--- src/rtl/switch_bus_arbiter.sv ---
// Round-robin arbiter driving one-hot bus switch enables with a bounded hold time.
// bus_out/bus_valid are decoded straight from the registered grant vector.
module switch_bus_arbiter #(
  parameter int unsigned N_REQ    = 4,
  parameter int unsigned WIDTH    = 8,
  parameter int unsigned MAX_HOLD = 4
) (
  input  logic                     clk,
  input  logic                     rst,
  input  logic [N_REQ-1:0]         req,
  input  logic [N_REQ*WIDTH-1:0]   data_in,
  output logic [N_REQ-1:0]         grant,
  output logic [WIDTH-1:0]         bus_out,
  output logic                     bus_valid,
  output logic [$clog2(N_REQ)-1:0] owner
);

  localparam int unsigned OW = $clog2(N_REQ);
  localparam int unsigned HW = (MAX_HOLD == 0) ? 1 : $clog2(MAX_HOLD + 1);

  typedef enum logic {IDLE, OWNED} state_t;

  state_t            state_q, state_d;
  logic [N_REQ-1:0]  grant_q, grant_d;
  logic [OW-1:0]     owner_q, owner_d;
  logic [OW-1:0]     ptr_q, ptr_d;
  logic [HW-1:0]     hold_cnt_q, hold_cnt_d;
  logic [N_REQ-1:0]  others;
  logic [OW-1:0]     nxt;

  function automatic logic [OW-1:0] inc_idx(input logic [OW-1:0] i);
    if (i == OW'(N_REQ - 1)) return '0;
    return i + OW'(1);
  endfunction

  // Scan from the far end down so the candidate closest to start wins last.
  function automatic logic [OW-1:0] pick(input logic [OW-1:0] start,
                                         input logic [N_REQ-1:0] mask);
    logic [OW-1:0] sel;
    logic [OW-1:0] res;
    int unsigned   idx;
    res = '0;
    for (int unsigned k = 0; k < N_REQ; k++) begin
      idx = (32'(start) + (N_REQ - 1 - k)) % N_REQ;
      sel = OW'(idx);
      if (mask[sel]) res = sel;
    end
    return res;
  endfunction

  function automatic logic [N_REQ-1:0] onehot(input logic [OW-1:0] i);
    return N_REQ'(1) << i;
  endfunction

  always_comb begin
    state_d    = state_q;
    grant_d    = grant_q;
    owner_d    = owner_q;
    ptr_d      = ptr_q;
    hold_cnt_d = hold_cnt_q;
    others     = req & ~onehot(owner_q);
    nxt        = '0;
    case (state_q)
      IDLE: begin
        if (|req) begin
          nxt        = pick(ptr_q, req);
          grant_d    = onehot(nxt);
          owner_d    = nxt;
          hold_cnt_d = HW'(1);
          state_d    = OWNED;
        end
      end
      OWNED: begin
        if (!req[owner_q]) begin
          ptr_d = inc_idx(owner_q);
          if (|req) begin
            nxt        = pick(inc_idx(owner_q), req);
            grant_d    = onehot(nxt);
            owner_d    = nxt;
            hold_cnt_d = HW'(1);
          end else begin
            grant_d    = '0;
            owner_d    = '0;
            hold_cnt_d = '0;
            state_d    = IDLE;
          end
        end else if ((MAX_HOLD != 0) && (hold_cnt_q == HW'(MAX_HOLD)) && (|others)) begin
          ptr_d      = inc_idx(owner_q);
          nxt        = pick(inc_idx(owner_q), others);
          grant_d    = onehot(nxt);
          owner_d    = nxt;
          hold_cnt_d = HW'(1);
        end else if (MAX_HOLD == 0) begin
          if (hold_cnt_q != '1) hold_cnt_d = hold_cnt_q + HW'(1);
        end else if (hold_cnt_q < HW'(MAX_HOLD)) begin
          hold_cnt_d = hold_cnt_q + HW'(1);
        end
      end
      default: state_d = IDLE;
    endcase
  end

  always_ff @(posedge clk or posedge rst) begin
    if (rst) begin
      state_q    <= IDLE;
      grant_q    <= '0;
      owner_q    <= '0;
      ptr_q      <= '0;
      hold_cnt_q <= '0;
    end else begin
      state_q    <= state_d;
      grant_q    <= grant_d;
      owner_q    <= owner_d;
      ptr_q      <= ptr_d;
      hold_cnt_q <= hold_cnt_d;
    end
  end

  always_comb begin
    bus_out = '0;
    for (int unsigned i = 0; i < N_REQ; i++) begin
      if (grant_q[i]) bus_out = bus_out | data_in[i*WIDTH +: WIDTH];
    end
  end

  assign grant     = grant_q;
  assign owner     = owner_q;
  assign bus_valid = |grant_q;

endmodule

--- config.mk ---
export PLATFORM = ihp-sg13g2
export DESIGN_NAME = switch_bus_arbiter
export DESIGN_NICKNAME = d
export VERILOG_FILES = /design/src/rtl/switch_bus_arbiter.sv
export SDC_FILE = /design/constraint.sdc
export NUM_CORES = 1
export LEC_CHECK = 0
export ABC_AREA = 1
export BUFFER_PORTS_ARGS = -buffer_cell sg13g2_buf_1
export CAP_MARGIN = 10
export CORE_MARGIN = 20
export CORE_UTILIZATION = 45
export CTS_BUF_LIST = sg13g2_buf_8
export DETAILED_ROUTE_END_ITERATION = 10
export GPL_ROUTABILITY_DRIVEN = 0
export GPL_TIMING_DRIVEN = 0
export PLACE_DENSITY = 0.77
export SLEW_MARGIN = 25
export SYNTH_ARGS = -nofsm -noshare
export SYNTH_HDL_FRONTEND = slang
export SYNTH_SLANG_ARGS = --single-unit
--- constraint.sdc ---
create_clock -name clk -period 2.1 [get_ports clk]
set_clock_uncertainty 0.05 [all_clocks]
set_input_delay 0.21 -clock clk [delete_from_list [all_inputs] [get_ports clk]]
set_output_delay 0.21 -clock clk [all_outputs]
set_load 0.01 [all_outputs]
==> results.toml, run 1 <==
[run_status]
outcome = "finished, final reports clean"

[finish]
fillers = 301
final_util = 0.577
drive_above_1_share = 0.0803
mostFrequentLayoutCells = "nand2_1 (95), buf_1 (64), nor2_1 (16), inv_1 (15), dfrbpq_1 (12)"
regArea_um2 = 588
syn_to_final_growth_pct = 22.4
final_common_cell = "nand2_1"
fin_nets = 314
multi_input_area_um2 = 1480
diodes = 0

[setup_path]
required_ps = 2040
crit_family = "simple AND/OR/NAND/NOR gates"
worstPathCellList = "buf_16 > buf_1 > nand2_1 > nand2_1 > nor2_1 > nand2_1 > nand2_1 > nand2_2 > nand2_2 > buf_1 > o21ai_1 > nand2_1 > o21ai_1"
critPathSlowestCell = "dfrbpq_1"
reg2reg_to = "hold_cnt_q[0]"
cp_max_fo = 8
regToRegSetupSlack_ps = 500
max_stage_delay_ps = 280
worst-path-buf-inv = 3
worstPathArrival_ps = 1550
cp-start-kind = "flop"
end_kind = "flop"
cpMostUsedCell = "nand2_1"
reg2reg_depth = 13
regToRegStartpoint = "owner[0]"
crit_type = "flop to flop"

[grt]
grt_pass1_wl_um = 8550
grt_pass1_vias = 1464
grtUsageTotal = 0.0606
grt.busiest_layer = "Metal2"
grt_max_degree = 9
gr-usage-metal2 = 0.164
overflow = 0
grtUsagemetal4 = 0
gr-usage-metal3 = 0.0889
antenna_found_initial = 0

[clock_network]
cts-root-buf = "buf_8"
ctsHoldBuffers = 0
cts_tree = "built"
cts_buffers = 3
cts.sinks = 12
clk_pin_slew_ps = 30
post-cts-setup-buffers = 0
clockBufferDepth = 2
cts_max_level = 1
worstSkewPairLatency_ps = 120
ctsResizeCount = 0

[worst_hold_path]
min-delay-start = "hold_cnt_q[2]"
hold_path_end = "hold_cnt_q[2]"
hold-path-cell-count = 2
hp-class = "flop to flop"

[timing]
setup_viol = 0
min_period_ps = 1600
fmax_mhz = 623
hold_viol_final = 0
drv_fanout = 0
maxSlewViolCount = 0
holdWs_ps = 257
max_slew_margin = 0.907
final.period_utilization = 0.764
worst_pin_slew_ps = 234
rsz0062_at_grt = "no"
fin_tns_setup_ps = 0

[floorplanning]
start_util = 0.471
nWellTaps = 0
die_y_um = 111
coreArea_um2 = 4800
rows = 18
pin_count = 53
dieArea_um2 = 12300
die_x_um = 111

[synth]
synthesis.area_um2 = 2260
yosysSeqAreaShare = 0.260
ys_types = 27
yosysWarnings = 1
synth_seq_cells = 12
mappedNetlistNets = 249
syn_area_per_cell_um2 = 10.7
syn_inst = 211
ys.flop_type = "dfrbpq_1"

[power_and_ir_drop]
p_total_uw = 1710
power_density_nw_per_um2 = 616
peakVddDrop_v = 0.00431
p_leak_uw = 0.137

[flow_run]
cap_violations = 0

[detailed_routing]
drt_iter0_drc = 56
drc = 0
wl_per_cell_um = 18.8
ant_nets = 0
num_vias = 1445
drt_wl_total_um = 5140
first_pass_iters = 4
vias_per_cell = 5.27

[placed_design]
portBuffers = 52
hpwl_um = 4370
==> metrics by stage <==
stage               cell area [µm²]  setup WS (ps)  cells
floorplan                      2260            917    211
global placement               2640            778    263
detailed placement             2700            513    271
CTS                            2770            502    274
global route                   2770            310    274
finish                         2770            495    274
==> worst reg2reg max path, stage delays in order (launching register included) <==
cell	delay, ps
dfrbpq_1	280
buf_16	120
buf_1	180
nand2_1	80
nand2_1	70
nor2_1	50
nand2_1	50
nand2_1	80
nand2_2	40
nand2_2	60
buf_1	160
o21ai_1	130
nand2_1	90
o21ai_1	50
==> how the worst max path moves through the flow <==
stage,startpoint,to,slack [ps],depth (start not counted)
5_1_grt,owner[0],hold_cnt_q[1],310,13
6_report,owner[0],hold_cnt_q[0],500,13
4_1_cts,owner[0],hold_cnt_q[0],500,13
3_5_place_dp,owner[0],hold_cnt_q[1],510,13
2_1_floorplan,owner[0],grant[1],920,10
3_3_place_gp,req[1],grant[2],780,10
==> routing by layer <==
| layer | vias up | wire length [µm] |
|---|---|---|
| Metal1 | 808 | - |
| Metal2 | 620 | 2890 |
| Metal3 | 17 | 2120 |
| Metal4 | 0 | 132 |
| Metal5 | - | 0 |
==> cell usage after synthesis (3+ instances only) <==
| master | n | share of area |
|---|---|---|
| a21oi_1 | 8 | 0.032 |
| buf_1 | 4 | 0.013 |
| dfrbpq_1 | 12 | 0.26 |
| inv_1 | 15 | 0.036 |
| nand2_1 | 95 | 0.30 |
| nand2_2 | 7 | 0.034 |
| nand2b_1 | 3 | 0.012 |
| nand3_1 | 8 | 0.032 |
| nand4_1 | 8 | 0.038 |
| nor2_1 | 16 | 0.051 |
| nor2_2 | 3 | 0.014 |
| nor2b_1 | 3 | 0.012 |
| nor3_1 | 4 | 0.016 |
| o21ai_1 | 10 | 0.040 |
==> sequential cells by signal, indices dropped and copies added, names as in the netlist <==
name        count
grant           4
hold_cnt_q      3
owner           2
ptr_q           2
state_q         1
==> power by group <==
group / internal (µW) / switching [µW]
clock network: 105 / 50.9
registers: 461 / 55.6
logic: 426 / 608
total: 992 / 714
==> kinds of logic (layout without fill, tap and decap cells) <==
group,after synthesis,in the layout,share of synthesized area
AND/OR/NAND/NOR,154,154,0.557
buffers and inverters,23,86,0.0874
AO/OA/AOI/OAI,20,20,0.0834
flip-flops,12,12,0.260
XOR/XNOR,2,2,0.0128
==> cell type report <==
class | count | area share
clock buffers | 3 | 0.0256
flip-flops and latches | 12 | 0.212
repair buffers | 60 | 0.157
inverters | 17 | 0.0360
plain buffers | 6 | 0.0354
multi-input cells | 176 | 0.533
Note: power is estimated with default switching activity, not from simulation.
==> run 2, diff against run 1 <==
--- a/config.mk
+++ b/config.mk
@@ -14,7 +14,7 @@
 export DETAILED_ROUTE_END_ITERATION = 10
 export GPL_ROUTABILITY_DRIVEN = 0
 export GPL_TIMING_DRIVEN = 0
-export PLACE_DENSITY = 0.77
+export PLACE_DENSITY = 0.8
 export SLEW_MARGIN = 25
 export SYNTH_ARGS = -nofsm -noshare
 export SYNTH_HDL_FRONTEND = slang
==> constraint.sdc (replaced) <==
create_clock -name clk -period 1.3 [get_ports clk]
set_clock_uncertainty 0.05 [all_clocks]
set_input_delay 0.13 -clock clk [delete_from_list [all_inputs] [get_ports clk]]
set_output_delay 0.13 -clock clk [all_outputs]
set_load 0.01 [all_outputs]
==> run 2 against run 1 <==
Compared with the run above: routed wire length increased by 16%; clock power grew 63%; final cell count increased by 5.8%; largest cell class unchanged; fmax is 21% higher; sequential power increased by 61%; flip-flop and latch count unchanged; utilization increased by 6.1 points; critical endpoint is now grant[2]; clock-buffer cell count unchanged; design area grew 11%; register-to-register slack worse by 530 ps; hold slack gained 4.8 ps; the flow now finishes with violations (negative setup slack).
==> results.toml, run 2 (synthesized netlist as in run 1, its figures left out) <==
[setup_path]
cp_max_fo = 7
worstPathArrival_ps = 1280
crit_type = "flop to flop"
cp-start-kind = "flop"
end_kind = "flop"
required_ps = 1250

[detailed_routing]
ant_nets = 0
first_pass_iters = 4
wl_per_cell_um = 20.6
vias_per_cell = 5.52
drt_iter0_drc = 78
drc = 0
num_vias = 1601
drt_wl_total_um = 5990

[floorplanning]
coreArea_um2 = 4800
start_util = 0.471
dieArea_um2 = 12300
die_x_um = 111
nWellTaps = 0
rows = 18
pin_count = 53
die_y_um = 111

[placed_design]
placed_cells = 271
place_area_um2 = 2700
portBuffers = 52
dp_slack_ps = -305
hpwl_um = 4430

[clock_network]
worstSkewPairLatency_ps = 130
clockBufferDepth = 2
cts.sinks = 12
clk_pin_slew_ps = 30
cts_tree = "built"
cts-root-buf = "buf_8"
cts_max_level = 1
cts_buffers = 3

[worst_hold_path]
hp-class = "flop to flop"

[power_and_ir_drop]
power_density_nw_per_um2 = 1070
p_leak_uw = 0.128
peakVddDrop_v = 0.0120
power.switching_uw = 1410
switching_share = 0.429
combPwrFrac = 0.669
power.internal_uw = 1870
p_seq_frac = 0.254
clockPowerShare = 0.078

[run_status]
violations = "negative setup slack"
outcome = "finished, violations left"

[timing]
drv_fanout = 0
worst_pin_slew_ps = 220
setup_ws_ps = -30.7
final.period_utilization = 1.02
maxSlewViolCount = 0
holdWs_ps = 261
hold_viol_final = 0
setup_viol = 2
rsz0062_at_grt = "yes"
fmax_mhz = 751
max_slew_margin = 0.912
min_period_ps = 1330

[finish]
diodes = 0
fillers = 262
largest_reg_flops = 4
stdcell_area_um2 = 3060
fin_nets = 330
syn_to_final_growth_pct = 35.4
final_common_cell = "nand2_1"
fin_cells = 290
drive_above_1_share = 0.172
multi_input_area_um2 = 1570
regArea_um2 = 590
mostFrequentLayoutCells = "nand2_1 (82), buf_1 (76), nand2_2 (20), inv_1 (14)"

[grt]
grt_max_degree = 9
grt_pass1_vias = 1529
overflow = 0
grtUsageTotal = 0.0659
antenna_found_initial = 0
grt_pass1_wl_um = 9360

[flow_run]
cap_violations = 0
## run 2: repair_timing
| action | CTS | global route |
|---|---|---|
| gates resized for setup | 12 | 24 |
| pin swaps | 4 | 16 |
| setup endpoints to repair | 11 | 11 |
| setup buffers | 8 | 10 |
| hold buffers | 0 | 0 |
## run 2: area by class of cell
cell class,instances,area share
inverters,17,0.0367
plain buffers,6,0.0320
flip-flops and latches,12,0.193
multi-input cells,176,0.512
clock buffers,3,0.0231
repair buffers,76,0.204
## run 2: critical path, stage by stage, from the launching register on
cell and delay, ps:
dfrbpq_2 220, buf_16 90, buf_16 60, xnor2_1 150, nand2_2 90, buf_1 80
nand2_2 30, a21oi_2 90, nor2_2 110, buf_1 100, a21oi_2 60, a21oi_2 60
## run 2: final timing paths
path / startpoint / endpoint / slack, ps / depth (start not counted)
setup reg to reg: owner[0] / grant[2] / -30 / 11
hold / removal: hold_cnt_q[2] / hold_cnt_q[2] / 260 / 2
min in group asynchronous: rst / ptr_q[0] / 320 / 3
setup / recovery: owner[0] / grant[2] / -30 / 11
max in group asynchronous: rst / grant[1] / 760 / 3
hold reg to reg: hold_cnt_q[2] / hold_cnt_q[2] / 260 / 2
## run 2: power groups by stage
stage	Combinational (µW)	Sequential, µW	Clock [µW]
finish	2190	830	254
global placement	1610	833	0
CTS	1850	830	257
floorplan	1230	841	0
global route	2430	846	269
detailed placement	1670	840	0
## run 2: stage by stage
stage          total power [µW]  TNS [ps]   util
2_1_floorplan              2070         0      -
5_1_grt                    3540      -579  0.638
6_report                   3270     -56.7  0.638
4_1_cts                    2940         0  0.601
3_3_place_gp               2450     -3.34  0.550
3_5_place_dp               2510     -2510  0.562
## run 2: metal layers
layer | wire length (µm) | track usage
Metal2 | 3620 | 0.190
Metal3 | 2140 | 0.0880
Metal4 | 223 | 0
Metal5 | 8 | 0
==> run 3, diff against run 2 <==
--- a/config.mk
+++ b/config.mk
@@ -8,9 +8,7 @@
 export ABC_AREA = 1
 export BUFFER_PORTS_ARGS = -buffer_cell sg13g2_buf_1
 export CAP_MARGIN = 10
-export CORE_MARGIN = 20
 export CORE_UTILIZATION = 45
-export CTS_BUF_LIST = sg13g2_buf_8
 export DETAILED_ROUTE_END_ITERATION = 10
 export GPL_ROUTABILITY_DRIVEN = 0
 export GPL_TIMING_DRIVEN = 0
==> run 3 against run 2 <==
Compared with the run above: the run now ends clean; via count fell by 4.7%; total power down 7.6%; clock-buffer cell count is the same; sequential share of layout area increased by 0.46 points; global-route usage fell by 0.11 points; combinational power decreased by 7%; routed wire length shrank 7.4%; highest routed layer is now Metal4.
==> results.toml, run 3 (synthesized netlist as in run 1, its figures left out) <==
[run_status]
outcome = "finished, final reports clean"

[worst_hold_path]
hold-path-cell-count = 3
hp-class = "input pin to flop"
hold_path_end = "state_q"
min-delay-start = "req[1]"

[floorplanning]
die_x_um = 106
dieArea_um2 = 11200
start_util = 0.471
rows = 18
nWellTaps = 0
coreArea_um2 = 4800
pin_count = 53
die_y_um = 106

[setup_path]
worst-path-buf-inv = 4
crit_type = "flop to flop"
max_stage_delay_ps = 220
cp-start-kind = "flop"
required_ps = 1310
worstPathArrival_ps = 1280
cp_max_fo = 7
end_kind = "flop"
reg2reg_to = "hold_cnt_q[1]"
critPathSlowestCell = "dfrbpq_2"
worstPathCellList = "buf_8 > inv_8 > nand2_2 > nand2_2 > o21ai_1 > nor2_2 > nand2_2 > nand2_2 > buf_8 > o21ai_1 > buf_1 > a21oi_1"
cpMostUsedCell = "nand2_2"
reg2reg_depth = 12
regToRegStartpoint = "owner[0]"
crit_family = "buffers and inverters"
regToRegSetupSlack_ps = 30

[timing]
max_slew_margin = 0.909
drv_fanout = 0
min_period_ps = 1270
fin_tns_setup_ps = 0
worst_pin_slew_ps = 227
maxSlewViolCount = 0
setup_ws_ps = 25.9
final.period_utilization = 0.980
rsz0062_at_grt = "yes"
hold_viol_final = 0
fmax_mhz = 785
setup_viol = 0

[clock_network]
cts.sinks = 12
worstSkewPairLatency_ps = 170
ctsHoldBuffers = 0
clockBufferDepth = 2
clk_pin_slew_ps = 40
cts_max_level = 1
cts-root-buf = "buf_4"
cts_tree = "built"
cts_buffers = 3

[power_and_ir_drop]
power_density_nw_per_um2 = 1010
p_leak_uw = 0.124
peakVddDrop_v = 0.0163

[finish]
multi_input_area_um2 = 1530
regArea_um2 = 590
largest_reg_flops = 4
mostFrequentLayoutCells = "nand2_1 (87), buf_1 (76), nand2_2 (15), inv_1 (14), nor2_1 (12)"
syn_to_final_growth_pct = 32.2
final_common_cell = "nand2_1"
diodes = 0
drive_above_1_share = 0.141
fillers = 303
fin_nets = 330
fin_cells = 290

[grt]
overflow = 0
grt_pass1_wl_um = 8190
antenna_found_initial = 0
grt_max_degree = 9
grtUsageTotal = 0.0648
grt_pass1_vias = 1423

[placed_design]
hpwl_um = 4270
portBuffers = 52
placed_cells = 271
dp_slack_ps = -279

[detailed_routing]
top_layer_used = "Metal4"
first_pass_iters = 4
num_vias = 1526
drc = 0
wl_metal3_um = 2070
ant_nets = 0
wl_metal2_um = 3240
vias_per_cell = 5.26
drt_wl_total_um = 5540
wl_metal4_um = 232
wl_per_cell_um = 19.1
drt_iter0_drc = 99

[flow_run]
cap_violations = 0
==> run 3: changes by cell type in the layout (fill, tap and decap cells not counted), moves of 2 or more <==
cell     before  now
buf_8         6    3
nand2_2      20   15
a21oi_2       3    1
nand2_1      82   87
a21oi_1       6    8
buf_4         0    3
==> run 3: per-stage QoR <==
stage	power, µW	instance area, µm²	hold slack, ps	util
detailed placement	2500	2700	251	0.562
finish	3030	2990	225	0.623
CTS	2780	2820	220	0.587
global placement	2440	2640	242	0.550
global route	3290	2990	240	0.623
floorplan	2070	2260	197	-
==> run 3: final cells by class <==
cell class              instances  share of cell area
clock buffers                   3              0.0146
flip-flops and latches         12               0.197
plain buffers                   6              0.0327
repair buffers                 76               0.209
inverters                      17              0.0364
multi-input cells             176               0.511
==> run 3: metal layers <==
layer   global-route usage  up-vias
Metal1                   -      838
Metal2               0.173      645
Metal3              0.0947       43
Metal4             0.00175        0
Metal5                   0        -
==> run 3: what timing repair did <==
action | CTS | global route
setup buffers | 4 | 12
pin swaps | 5 | 20
resized for setup | 8 | 16
setup endpoints to repair | 11 | 9
cloned | 0 | 0
==> run 3: worst max path at each step <==
stage	startpoint	end	slack [ps]	depth (start not counted)
after floorplan	owner[0]	grant[1]	120	10
after global placement	owner[0]	hold_cnt_q[0]	6	10
after detailed placement	owner[0]	grant[2]	-280	13
after CTS	owner[0]	owner[0]	10	11
after global routing	owner[0]	hold_cnt_q[1]	-70	12
final	owner[0]	hold_cnt_q[1]	30	12
==> run 3: tightest hold or removal path, delay by kind of cell <==
kind	cells	cell delay (ps)
simple gates	1	90
buf+inv	2	160
==> run 3: where the power goes <==
part	switching [µW]	internal [µW]
registers	81.4	745
clock network	73.3	84.8
logic	1130	908
total	1290	1740
